[src/rtl/mcu_wr_sync_if.sv]
// MCU bus pins plus the decoded command outputs of mcu_wr_sync.
// The MCU side drives the strobes and bus; the write port drives the command outputs.
interface mcu_wr_sync_if #(
    parameter int unsigned DW     = 8,
    parameter int unsigned AW     = 16,
    parameter int unsigned NUM_CH = 8
);
    logic                   CS;
    logic                   WR;
    logic [AW-1:0]          MCUportL;
    logic [DW-1:0]          Din;
    logic [NUM_CH*DW-1:0]   gStateCmd;
    logic [DW-1:0]          gPlsCmd;
    logic                   pls_valid;
    logic [NUM_CH-1:0]      state_upd;
    logic                   wr_err;

    modport master (
        output CS, WR, MCUportL, Din,
        input  gStateCmd, gPlsCmd, pls_valid, state_upd, wr_err
    );

    modport slave (
        input  CS, WR, MCUportL, Din,
        output gStateCmd, gPlsCmd, pls_valid, state_upd, wr_err
    );
endinterface

[src/rtl/mcu_wr_sync.sv]
// Clocked MCU write port: synchronises the asynchronous WR|CS strobe and decodes
// committed writes into channel state registers, a timed pulse command and an error flag.
module mcu_wr_sync #(
    parameter int unsigned   DW          = 8,
    parameter int unsigned   AW          = 16,
    parameter int unsigned   NUM_CH      = 8,
    parameter int unsigned   SYNC_STAGES = 2,
    parameter int unsigned   PLS_HOLD    = 1,
    parameter logic [AW-1:0] PLS_ADDR    = 'h0001,
    parameter logic [AW-1:0] CLR_ADDR    = 'h0002,
    parameter logic [AW-1:0] STATE_BASE  = 'h0010
) (
    input  logic         CLK,
    input  logic         nRST,
    mcu_wr_sync_if.slave bus
);

    localparam int unsigned   HCW       = (PLS_HOLD > 1) ? $clog2(PLS_HOLD) : 1;
    localparam int unsigned   SDW       = NUM_CH * DW;
    localparam logic [HCW-1:0] HOLD_LOAD = HCW'(PLS_HOLD - 1);

    typedef enum logic [1:0] {
        WAIT_HIGH,
        IDLE,
        ACTIVE,
        COMMIT
    } state_e;

    state_e                 state_q,  state_d;
    logic [SYNC_STAGES-1:0] sync_q;
    logic [SYNC_STAGES-1:0] prime_q;
    logic [AW-1:0]          addr_q,   addr_d;
    logic [DW-1:0]          data_q,   data_d;
    logic [SDW-1:0]         st_q,     st_d;
    logic [DW-1:0]          pls_q,    pls_d;
    logic                   plsv_q,   plsv_d;
    logic [HCW-1:0]         cnt_q,    cnt_d;
    logic [NUM_CH-1:0]      upd_q,    upd_d;
    logic                   err_q,    err_d;

    logic          nwr_gbl;
    logic          s_wr;
    logic          prime_ok;
    logic [AW-1:0] ch_off;
    logic          hit_state;

    assign nwr_gbl  = bus.WR | bus.CS;
    assign s_wr     = sync_q[SYNC_STAGES-1];
    // The chain resets to 1, so WAIT_HIGH trusts s_wr only once it holds a post-reset sample.
    assign prime_ok = prime_q[SYNC_STAGES-1];

    assign ch_off    = addr_q - STATE_BASE;
    assign hit_state = (addr_q >= STATE_BASE) && (ch_off < AW'(NUM_CH));

    always_comb begin
        state_d = state_q;
        addr_d  = addr_q;
        data_d  = data_q;
        st_d    = st_q;
        pls_d   = pls_q;
        plsv_d  = plsv_q;
        cnt_d   = cnt_q;
        upd_d   = '0;
        err_d   = err_q;

        // Pulse hold; a pulse commit below overrides this (retrigger).
        if (plsv_q) begin
            if (cnt_q == '0) begin
                pls_d  = '0;
                plsv_d = 1'b0;
            end else begin
                cnt_d = cnt_q - HCW'(1);
            end
        end

        case (state_q)
            WAIT_HIGH: begin
                if (s_wr && prime_ok) state_d = IDLE;
            end
            IDLE: begin
                if (!s_wr) state_d = ACTIVE;
            end
            ACTIVE: begin
                addr_d = bus.MCUportL;
                data_d = bus.Din;
                if (s_wr) state_d = COMMIT;
            end
            COMMIT: begin
                state_d = IDLE;
                if (hit_state) begin
                    for (int unsigned i = 0; i < NUM_CH; i++) begin
                        if (ch_off == AW'(i)) begin
                            st_d[i*DW +: DW] = data_q;
                            upd_d[i]         = 1'b1;
                        end
                    end
                end else if (addr_q == PLS_ADDR) begin
                    pls_d  = data_q;
                    plsv_d = 1'b1;
                    cnt_d  = HOLD_LOAD;
                end else if (addr_q == CLR_ADDR) begin
                    err_d = 1'b0;
                end else begin
                    err_d = 1'b1;
                end
            end
            default: state_d = WAIT_HIGH;
        endcase
    end

    always_ff @(posedge CLK or negedge nRST) begin
        if (!nRST) begin
            state_q <= WAIT_HIGH;
            sync_q  <= '1;
            prime_q <= '0;
            addr_q  <= '0;
            data_q  <= '0;
            st_q    <= '0;
            pls_q   <= '0;
            plsv_q  <= 1'b0;
            cnt_q   <= '0;
            upd_q   <= '0;
            err_q   <= 1'b0;
        end else begin
            state_q <= state_d;
            sync_q  <= {sync_q[SYNC_STAGES-2:0], nwr_gbl};
            prime_q <= {prime_q[SYNC_STAGES-2:0], 1'b1};
            addr_q  <= addr_d;
            data_q  <= data_d;
            st_q    <= st_d;
            pls_q   <= pls_d;
            plsv_q  <= plsv_d;
            cnt_q   <= cnt_d;
            upd_q   <= upd_d;
            err_q   <= err_d;
        end
    end

    assign bus.gStateCmd = st_q;
    assign bus.gPlsCmd   = pls_q;
    assign bus.pls_valid = plsv_q;
    assign bus.state_upd = upd_q;
    assign bus.wr_err    = err_q;

endmodule
[src/flat_wrapper.sv]
// flat-port wrapper written by rule: the top's interface ports become plain ports
module mcu_wr_sync_flat 
#(
    parameter int unsigned   DW          = 8,
    parameter int unsigned   AW          = 16,
    parameter int unsigned   NUM_CH      = 8,
    parameter int unsigned   SYNC_STAGES = 2,
    parameter int unsigned   PLS_HOLD    = 1,
    parameter logic [AW-1:0] PLS_ADDR    = 'h0001,
    parameter logic [AW-1:0] CLR_ADDR    = 'h0002,
    parameter logic [AW-1:0] STATE_BASE  = 'h0010
)
  (CLK, nRST, bus_CS, bus_WR, bus_MCUportL, bus_Din, bus_gStateCmd, bus_gPlsCmd, bus_pls_valid, bus_state_upd, bus_wr_err);
  mcu_wr_sync_if #(.DW(DW), .AW(AW), .NUM_CH(NUM_CH)) bus_i ();
  input  logic CLK;
  input  logic nRST;
  input wire logic [$bits(bus_i.CS)-1:0] bus_CS;
  input wire logic [$bits(bus_i.WR)-1:0] bus_WR;
  input wire logic [$bits(bus_i.MCUportL)-1:0] bus_MCUportL;
  input wire logic [$bits(bus_i.Din)-1:0] bus_Din;
  output wire logic [$bits(bus_i.gStateCmd)-1:0] bus_gStateCmd;
  output wire logic [$bits(bus_i.gPlsCmd)-1:0] bus_gPlsCmd;
  output wire logic [$bits(bus_i.pls_valid)-1:0] bus_pls_valid;
  output wire logic [$bits(bus_i.state_upd)-1:0] bus_state_upd;
  output wire logic [$bits(bus_i.wr_err)-1:0] bus_wr_err;
  assign bus_i.CS = bus_CS;
  assign bus_i.WR = bus_WR;
  assign bus_i.MCUportL = bus_MCUportL;
  assign bus_i.Din = bus_Din;
  assign bus_gStateCmd = bus_i.gStateCmd;
  assign bus_gPlsCmd = bus_i.gPlsCmd;
  assign bus_pls_valid = bus_i.pls_valid;
  assign bus_state_upd = bus_i.state_upd;
  assign bus_wr_err = bus_i.wr_err;
  mcu_wr_sync #(.DW(DW), .AW(AW), .NUM_CH(NUM_CH), .SYNC_STAGES(SYNC_STAGES), .PLS_HOLD(PLS_HOLD), .PLS_ADDR(PLS_ADDR), .CLR_ADDR(CLR_ADDR), .STATE_BASE(STATE_BASE)) u_core (.CLK(CLK), .nRST(nRST), .bus(bus_i));
endmodule
[config.mk]
export PLATFORM = asap7
export DESIGN_NAME = mcu_wr_sync_flat
export DESIGN_NICKNAME = d
export VERILOG_FILES = /design/src/rtl/mcu_wr_sync_if.sv /design/src/rtl/mcu_wr_sync.sv /design/src/flat_wrapper.sv
export SDC_FILE = /design/constraint.sdc
export NUM_CORES = 1
export LEC_CHECK = 0
export BUFFER_PORTS_ARGS = -buffer_cell BUFx2_ASAP7_75t_R
export CAP_MARGIN = 20
export CORE_ASPECT_RATIO = 0.6
export CORE_UTILIZATION = 42
export CORNER = BC
export DETAILED_ROUTE_END_ITERATION = 10
export PLACE_DENSITY_LB_ADDON = 0.15
export SLEW_MARGIN = 20
export SYNTH_ARGS = -nofsm -noshare
export SYNTH_HDL_FRONTEND = slang
export SYNTH_SLANG_ARGS = --single-unit
[constraint.sdc]
# times in ps, capacitances in fF
create_clock -name CLK -period 230 [get_ports CLK]
set_input_delay 34.5 -clock CLK [delete_from_list [all_inputs] [get_ports CLK]]
set_output_delay 34.5 -clock CLK [all_outputs]
set_load 1 [all_outputs]
**Word-level counts from Yosys, hierarchy flattened**

Cells that the tools add are included.

- Add/subtract/negate cells: 2
- Order comparisons: 2
- Equal/unequal tests: 15
- Muxes and demuxes: 30
- Bitwise gates (word level): 3
- Reductions and logical operators: 14

Operator list:

| kind | count |
|---|---|
| 16-bit by 3-bit == test with 1-bit output (second input constant) | 4 |
| 8-bit 2-to-1 mux | 7 |
| 16-bit by 2-bit == test with 1-bit output (second input constant) | 3 |
| 16-bit by 1-bit == test with 1-bit output (second input constant) | 2 |
| 3-bit AND reduction | 10 |
| 1-bit 2-to-1 mux | 19 |
| 16-bit by 5-bit greater-or-equal comparator with 1-bit output (second input constant) | 1 |
| 16-bit zero test | 1 |
| 16-bit by 4-bit < comparator with 1-bit output (second input constant) | 1 |
| 16-bit by 5-bit subtractor with 16-bit output (second input constant) | 1 |
| 2-bit one-hot mux with 4 select lines | 1 |
| 2-bit 2-to-1 mux | 3 |
| 2-bit == test (second input constant) | 2 |
| 2-bit by 1-bit != test with 1-bit output (second input constant) | 2 |
| 2-bit by 1-bit == test with 1-bit output (second input constant) | 1 |
| 1-bit logical AND | 2 |
| 2-bit zero test | 1 |
| 2-bit != test (second input constant) | 1 |
| 1-bit inverter | 2 |
| 1-bit bitwise OR | 1 |
| 1-bit subtractor (second input constant) | 1 |

- Register bits after elaboration: 113
- Output and inout port bits: 82
- Logic and storage cells: 84

**Depth between registers and ports, before layout**

Gate-level depths: netlist of run 1.

- Depth after elaboration: 6
- Mapped depth: 6
- Depth with buffers taken out: 4

**Worst setup path before layout of run 1**

No wires, ideal clock.

- Path kind: register -> register
- Start: register u_core.addr_q[8]
- End: register u_core.upd_q[2] (netlist: u_core.bus.state_upd[2])
- Arrival: 168.5 ps
- Slack: 46.5 ps
- Cell stages (with the launch flop): 5
- Clock period less this slack: 183.5 ps
- Cells stage by stage: DFFASRHQNx1 AND4x2 AND5x2 BUFx3 AND4x1

- Cells in the longest elaborated chain, start to end: 5

RTL lines:

| item | RTL line | source |
|---|---|---|
| start, declared | mcu_wr_sync.sv:32 | `logic [AW-1:0] addr_q, addr_d;` |
| start signal, assigned | mcu_wr_sync.sv:128 | `addr_q <= addr_d;` |
| 16-bit by 5-bit subtractor with 16-bit output | mcu_wr_sync.sv:52 | `assign ch_off = addr_q - STATE_BASE;` |
| 16-bit by 4-bit < comparator with 1-bit output or 16-bit by 2-bit == test with 1-bit output (tied branches) | mcu_wr_sync.sv:53, mcu_wr_sync.sv:92 |  |
| 1-bit logical AND or 1-bit 2-to-1 mux (tied branches) | mcu_wr_sync.sv:53, mcu_wr_sync.sv:92 |  |
| 8-bit 2-to-1 mux * | mcu_wr_sync.sv:90 | `if (hit_state) begin` |
| 8-bit 2-to-1 mux * | mcu_wr_sync.sv:76 | `case (state_q)` |
| named net u_core.upd_d[2] | mcu_wr_sync.sv:38 | `logic [NUM_CH-1:0] upd_q, upd_d;` |
| end signal, assigned | mcu_wr_sync.sv:134 | `upd_q <= upd_d;` |
| end, declared | mcu_wr_sync.sv:38 |  |

Mark *: on every way through the listed nets, which the timed path passes. The rest lies on a longest branch.
A chain may end at the register's enable or synchronous reset.

**Final worst setup path of run 1**

- Start: register u_core.addr_q[12]
- End: register u_core.st_q[29] (netlist: u_core.bus.gStateCmd[29])

- Cells in the longest elaborated chain, start to end: 4

RTL lines:

| item | RTL line | source |
|---|---|---|
| 16-bit by 5-bit subtractor with 16-bit output | mcu_wr_sync.sv:52 |  |
| 16-bit by 4-bit < comparator with 1-bit output | mcu_wr_sync.sv:53 | `assign hit_state = (addr_q >= STATE_BASE) && (ch_off < AW'(NUM_CH));` |
| 1-bit logical AND | mcu_wr_sync.sv:53 |  |
| 3-bit AND reduction (no line) * | - |  |
| end signal, assigned | mcu_wr_sync.sv:130 | `st_q <= st_d;` |
| end, declared | mcu_wr_sync.sv:34 | `logic [SDW-1:0] st_q, st_d;` |

Every way passes the cells marked *; elsewhere a longest branch is shown, timed or not.

==> metrics, run 1 <==
Slew @ Worst Pin roughly 91 ps; Placer Congestion 0.5564; CP Capture Type register; Hold Vio Cnt, Final 0; Tmin final 218.3 ps; first-pass iteration count of the detailed router 4; postcts setup bufs 0; sequential element share of the synthesized area 57.85%; first-pass GRT wire length 2639 um; Die ar. 235.2 um^2; DPL Wire Length 1188 um; WP data arrival around 260 ps; crit-path cells AND4x2 -> AND5x2 -> NAND2x1 -> AOI21x1; post-synthesis average cell area about 0.16 um^2; layout cell share with drive strength beyond 1 28.40%; clock root cell BUFx4; final setup violation count 0; Clock Sinks 113; Initial Utilization 43.44%; total of max-cap violations 0; CTS tree built; CP Max Fanout 16; DR vias 5559; Leak 44.52 nW; count of input and output buffers 109; status finished clean; DRT iter0 DRCs 154; CP max stage cell AND5x2; fraction of registers with async set/reset 100.0%; area leader, netlist DFFASRHQNx1; Cell Area, Placed 88.33 um^2; Reg2Reg Depth 4; Fillers 934; GRT Overall Usage 9.005%; post-synth top area share 57.85%; Synthesis Warnings 1; Post-Synthesis Cells 475; Resized Gates After CTS 0; fin crit share between 90 and 100%; Max Root-Sink Buffers 2; largest net degree at the start of global routing 49; Worst Setup Start Kind register; drt wl/cell 2.036 um; Crit path max-delay family simple AND/OR/NAND/NOR gates; worst skew pair latency 61 ps; # rows 37; htree depth 4; Area Overhead vs Synth 32.03%; CTS Hold Buffers Added 49; vias in the first global route 5051; Final ANT Viol Nets 0; Clock Skew 4.001 ps; DRC 0; Die Y 12.29 um; Buf/Inv on CP 0; vias per inst ~6.6; Netlist cell types 24; synth top area cells DFFASRHQNx1 58%, AOI21x1 10%, AND3x1 8.7%, INVx1 5.6%, AO21x1 3.0%; total gr overflow 0; Nets 779; Slew Viols, Final 0; n_diodes 0; crit path kind register to register; RSZ-0062 raised after global routing false; Design Area, Final ~100 um^2; register bit total from synthesis 113; VDD IR max 7.334 mV; Fmax 4582 MHz; CTS clk-pin slew, worst paths around 10 ps; cell with the most instances after synthesis DFFASRHQNx1; Setup TNS Final 0 ps; pwr dens 22450 nW/um^2; Tightest Hold Check Type primary input to asynchronous set/reset pin; Most used DFF post-synth DFFASRHQNx1; Largest stage delay, worst path approximately 50 ps; Mapped Area 74.05 um^2; Die W 19.14 um; Ports 110; commonest cells in the netlist 113 x DFFASRHQNx1, 94 x INVx1, 74 x AND3x1; final WL between 1500 and 2000 um; CTS Buf Count 17; Worst slew margin 71.50%; CP Depth 4; Core ar. 170.5 um^2; Req. time, crit path 274 ps
==> power by group <==
| group | internal (mW) | total, mW | switching, mW |
|---|---|---|---|
| logic | 0.175 | 0.383 | 0.208 |
| registers | 0.631 | 0.826 | 0.195 |
| clock network | 0.668 | 0.986 | 0.319 |
==> layout make-up <==
| cell class | instances | area [um^2] | area share, % |
|---|---|---|---|
| Sequential cell | 113 | 42.84 | 43.81 |
| Multi-Input combinational cell | 239 | 24.86 | 25.42 |
| Timing Repair Buffer | 172 | 13.02 | 13.32 |
| Clock buffer | 27 | 5.424 | 5.547 |
| Tie cell | 114 | 4.986 | 5.100 |
| Inverter | 94 | 4.112 | 4.205 |
| Tap cell | 74 | 2.158 | 2.207 |
| Clock inverter | 5 | 0.3791 | 0.3877 |
==> layer usage <==
layer / part of all wire [%] / wire, um / GRT usage (%)
M2: 42 / 719 / 22.78
M4: 10 / 173 / 3.356
M5: 3.1 / 53 / 2.591
M6: 0 / 0 / 0
M3: 45 / 760 / 15.97
M7: 0 / 0 / 0
==> path summary, 6_finish.rpt <==
path | endpoint | start | slack, ps
min in group CLK | u_core.addr_q[4] | bus_MCUportL[4] | 9
max in group asynchronous | u_core.bus.pls_valid | nRST | 190
min reg2reg | u_core.sync_q[1] | u_core.sync_q[0] | 31
max reg2reg | u_core.bus.gStateCmd[29] | u_core.addr_q[12] | 12
max | u_core.bus.gStateCmd[29] | u_core.addr_q[12] | 12
min | u_core.addr_q[15] | nRST | 4
==> sequential cells by signal, indices dropped and copies added (netlist names) <==
register and count:
u_core.bus.wr_err 1, u_core.cnt_q 1, u_core.data_q 8, u_core.bus.gStateCmd 64
u_core.bus.state_upd 8, u_core.sync_q 2, u_core.bus.pls_valid 1, u_core.bus.gPlsCmd 8
u_core.addr_q 16, u_core.prime_q 2, u_core.state_q 2
==> cells in the final DEF, fill, tap and decap left out, types with 3 or more instances in the layout <==
cell and n:
BUFx2 160, TIEHIx1 114, DFFASRHQNx1 113, INVx1 94
AND3x1 74, AOI21x1 64, AO21x1 25, NOR2x1 20
BUFx10 16, AND4x1 12, NAND2x1 11, OAI21x1 9
AO221x1 8, BUFx3 8, BUFx12 7, BUFx6f 5
AND5x2 4, INVx3 4, AND2x2 3
==> worst min-delay path, stage by stage <==
cell and delay [ps]:
BUFx2 10, BUFx2 17, BUFx6f 23
==> metrics by stage <==
stage	hold slack, ps	util (%)	setup WS [ps]	power (mW)	std cells
floorplan	8.708	-	46.48	1.091	588
global placement	30.93	51.81	21.61	1.186	756
detailed placement	31.22	51.81	20.34	1.192	756
CTS	0.4829	57.31	16.76	2.195	837
global route	3.732	57.36	7.107	2.258	838
finish	4.193	57.36	11.74	2.195	838
==> logic make-up (layout without fill, tap and decap cells) <==
group / Yosys count / after routing / synth area share [%]
AND/OR/NAND/NOR: 129 / 129 / 16.81
buffers and inverters: 122 / 298 / 8.525
AO/OA/AOI/OAI: 110 / 110 / 16.76
flip-flops: 113 / 113 / 57.85
other: 1 / 114 / 0.05907
Power figures use the tool's default switching activity.
==> inputs of run 2 (changes only) <==
--- a/config.mk
+++ b/config.mk
@@ -8,6 +8,7 @@
 export BUFFER_PORTS_ARGS = -buffer_cell BUFx2_ASAP7_75t_R
 export CAP_MARGIN = 20
 export CORE_ASPECT_RATIO = 0.6
+export CORE_MARGIN = 1.5
 export CORE_UTILIZATION = 42
 export CORNER = BC
 export DETAILED_ROUTE_END_ITERATION = 10
==> metrics, run 2 (same netlist as run 1, synthesis figures left out) <==
status finished clean; VDD IR max 7.083 mV (-3.4%); WP data arrival 257 ps (-5 ps); CTS tree built; Setup WS post-layout 18.17 ps (+6.436 ps); layout cell share with drive strength beyond 1 28.78% (+0.37 points); clock root cell BUFx4; vias per inst 6.493 (-2.1%); n_diodes 0 (unchanged); CP max stage cell AND5x2; CP Capture Type register; Fillers 887 (-5.0%); post-layout util 57.07% (-0.28 points); htree depth 4 (unchanged); GRT Overall Usage 8.031% (-0.97 points); vias in the first global route 5103 (+1.0%); Max Root-Sink Buffers 2 (unchanged); Tightest Hold Check Type primary input to asynchronous set/reset pin; Worst Setup Start Kind register; Die ar. 267.6 um^2 (+14%); Multi-input gate area 24.86 um^2 (unchanged); CTS clk-pin slew, worst paths 10 ps (about the same); drt wl/cell 2.045 um (+0.46%); Area Overhead vs Synth 31.80%; Initial Utilization 43.30% (-0.14 points); DRT iter0 DRCs 228 (+48%); P_sw 719.6 uW (-0.28%); GRT busiest layer M2; # rows 37 (unchanged); Resized Gates After CTS 0 (unchanged); Clock Skew 4.012 ps (+0.01155 ps); Leak 44.27 nW (-0.56%); final WL 1722 um (+0.94%); M2 Wirelength 681 um (-5.3%); Crit path max-delay family simple AND/OR/NAND/NOR gates; count of input and output buffers 109 (unchanged); DPL Wire Length 1263 um (+6.3%); internal power 1.395 mW (-5.4%); Comb pwr share 17.9% (+0.5 points); Fmax 4721 MHz (+3.0%); GR Util M3 14.30% (-1.7 points); Hold Vio Cnt, Final 0 (unchanged); Slew @ Worst Pin 126.0 ps (+34.78 ps); register area 42.84 um^2 (unchanged); Place WS 25.43 ps (+5.088 ps); Largest stage delay, worst path 49 ps (-2 ps); Nets 783 (+0.51%); Core ar. 171.0 um^2 (+0.32%); most common cell after layout, fill and taps aside BUFx2; Die Y 13.29 um (+8.1%); Buf/Inv on CP 0 (unchanged); Worst slew margin 60.63% (-11 points); Final ANT Viol Nets 0 (unchanged); CP Max Fanout 15 (-1); total of max-cap violations 0 (unchanged); Clock Sinks 113 (unchanged); Ports 110 (unchanged); sw frac 34.03% (+1.2 points); M3 WL 781 um (+2.8%); Placer Congestion 0.5606 (+0.75%); most frequent cells in the layout 160 x BUFx2, 114 x TIEHIx1, 113 x DFFASRHQNx1, 94 x INVx1, 74 x AND3x1; Clk pwr share 43.2% (-1.7 points); final setup violation count 0 (unchanged); crit path kind register to register; Slew Viols, Final 0 (unchanged); pwr dens 21660 nW/um^2 (-3.5%); fin crit share 92.10% (-2.8 points); hold slack 0.1967 ps (-3.996 ps); first-pass GRT wire length 2737 um (+3.7%); M4 WL 193 um (+12%); Die W 20.14 um (+5.2%); Setup TNS Final 0 ps (unchanged); Req. time, crit path 275 ps (about the same); Tmin final 211.8 ps (-6.436 ps); crit-path cells AND4x2 -> AND5x2 -> NAND2x1 -> AOI21x1; DR vias 5467 (-1.7%); CTS Buf Count 17 (unchanged); worst skew pair latency 62 ps (about the same); DRC 0 (unchanged); first-pass iteration count of the detailed router 4 (unchanged); flip-flop count of the largest register after layout 64 (unchanged); Seq pwr share 38.9% (+1.3 points); M4 Resource Use GR 3.340% (-0.016 points); M2 Use GR 19.66% (-3.1 points); Final Total Pwr 2.114 mW (-3.7%); total gr overflow 0 (unchanged); RSZ-0062 raised after global routing false; largest net degree at the start of global routing 33 (-33%)
==> run 2: layout make-up <==
class	instances	share of cell area [%]
clock buffer	25	4.915
clock inverter	7	0.5378
inverter	94	4.213
multi-input combinational	239	25.47
sequential	113	43.89
tap	74	2.211
tie	114	5.109
timing repair buffer	176	13.65
==> run 2: repair_timing <==
item / 4_1_cts / 5_1_grt
hold endpoints to repair: 49 / 0
setup buffers: 0 / 0
hold buffers: 49 / 0
endpoints found under the setup margin: 0 / 0
==> run 2: power by group through the flow <==
stage                     clock network (mW)  registers [mW]  logic [mW]
after floorplan                            0           0.705       0.386
after global placement                     0           0.829       0.355
after detailed placement                   0           0.831       0.358
after CTS                              0.921           0.820       0.377
after global routing                   0.950           0.831       0.401
final                                  0.913           0.823       0.379
==> run 2: per-layer routing <==
layer,vias up,share of wire (%)
M2,2988,40
M6,2,0
M4,70,11
M1,2003,-
M5,2,3.9
M3,402,45
M7,-,0
==> run 2: worst paths after layout <==
path / end / slack, ps / start / depth (start not counted)
min in group CLK: u_core.addr_q[4] / 8 / bus_MCUportL[4] / 4
worst min-delay path: u_core.bus.gStateCmd[1] / 0.2 / nRST / 2
worst max-delay path: u_core.bus.gStateCmd[1] / 18 / u_core.addr_q[15] / 4
worst max register to register: u_core.bus.gStateCmd[1] / 18 / u_core.addr_q[15] / 4
max in group asynchronous: u_core.bus.gStateCmd[44] / 150 / nRST / 3
worst min register to register: u_core.prime_q[1] / 30 / u_core.prime_q[0] / 1
==> run 2: per-stage QoR <==
| step | area [um^2] | cells |
|---|---|---|
| finish | 97.60 | 842 |
| global route | 97.60 | 842 |
| CTS | 97.60 | 842 |
| detailed placement | 88.70 | 761 |
| global placement | 88.70 | 761 |
| floorplan | 78.99 | 588 |
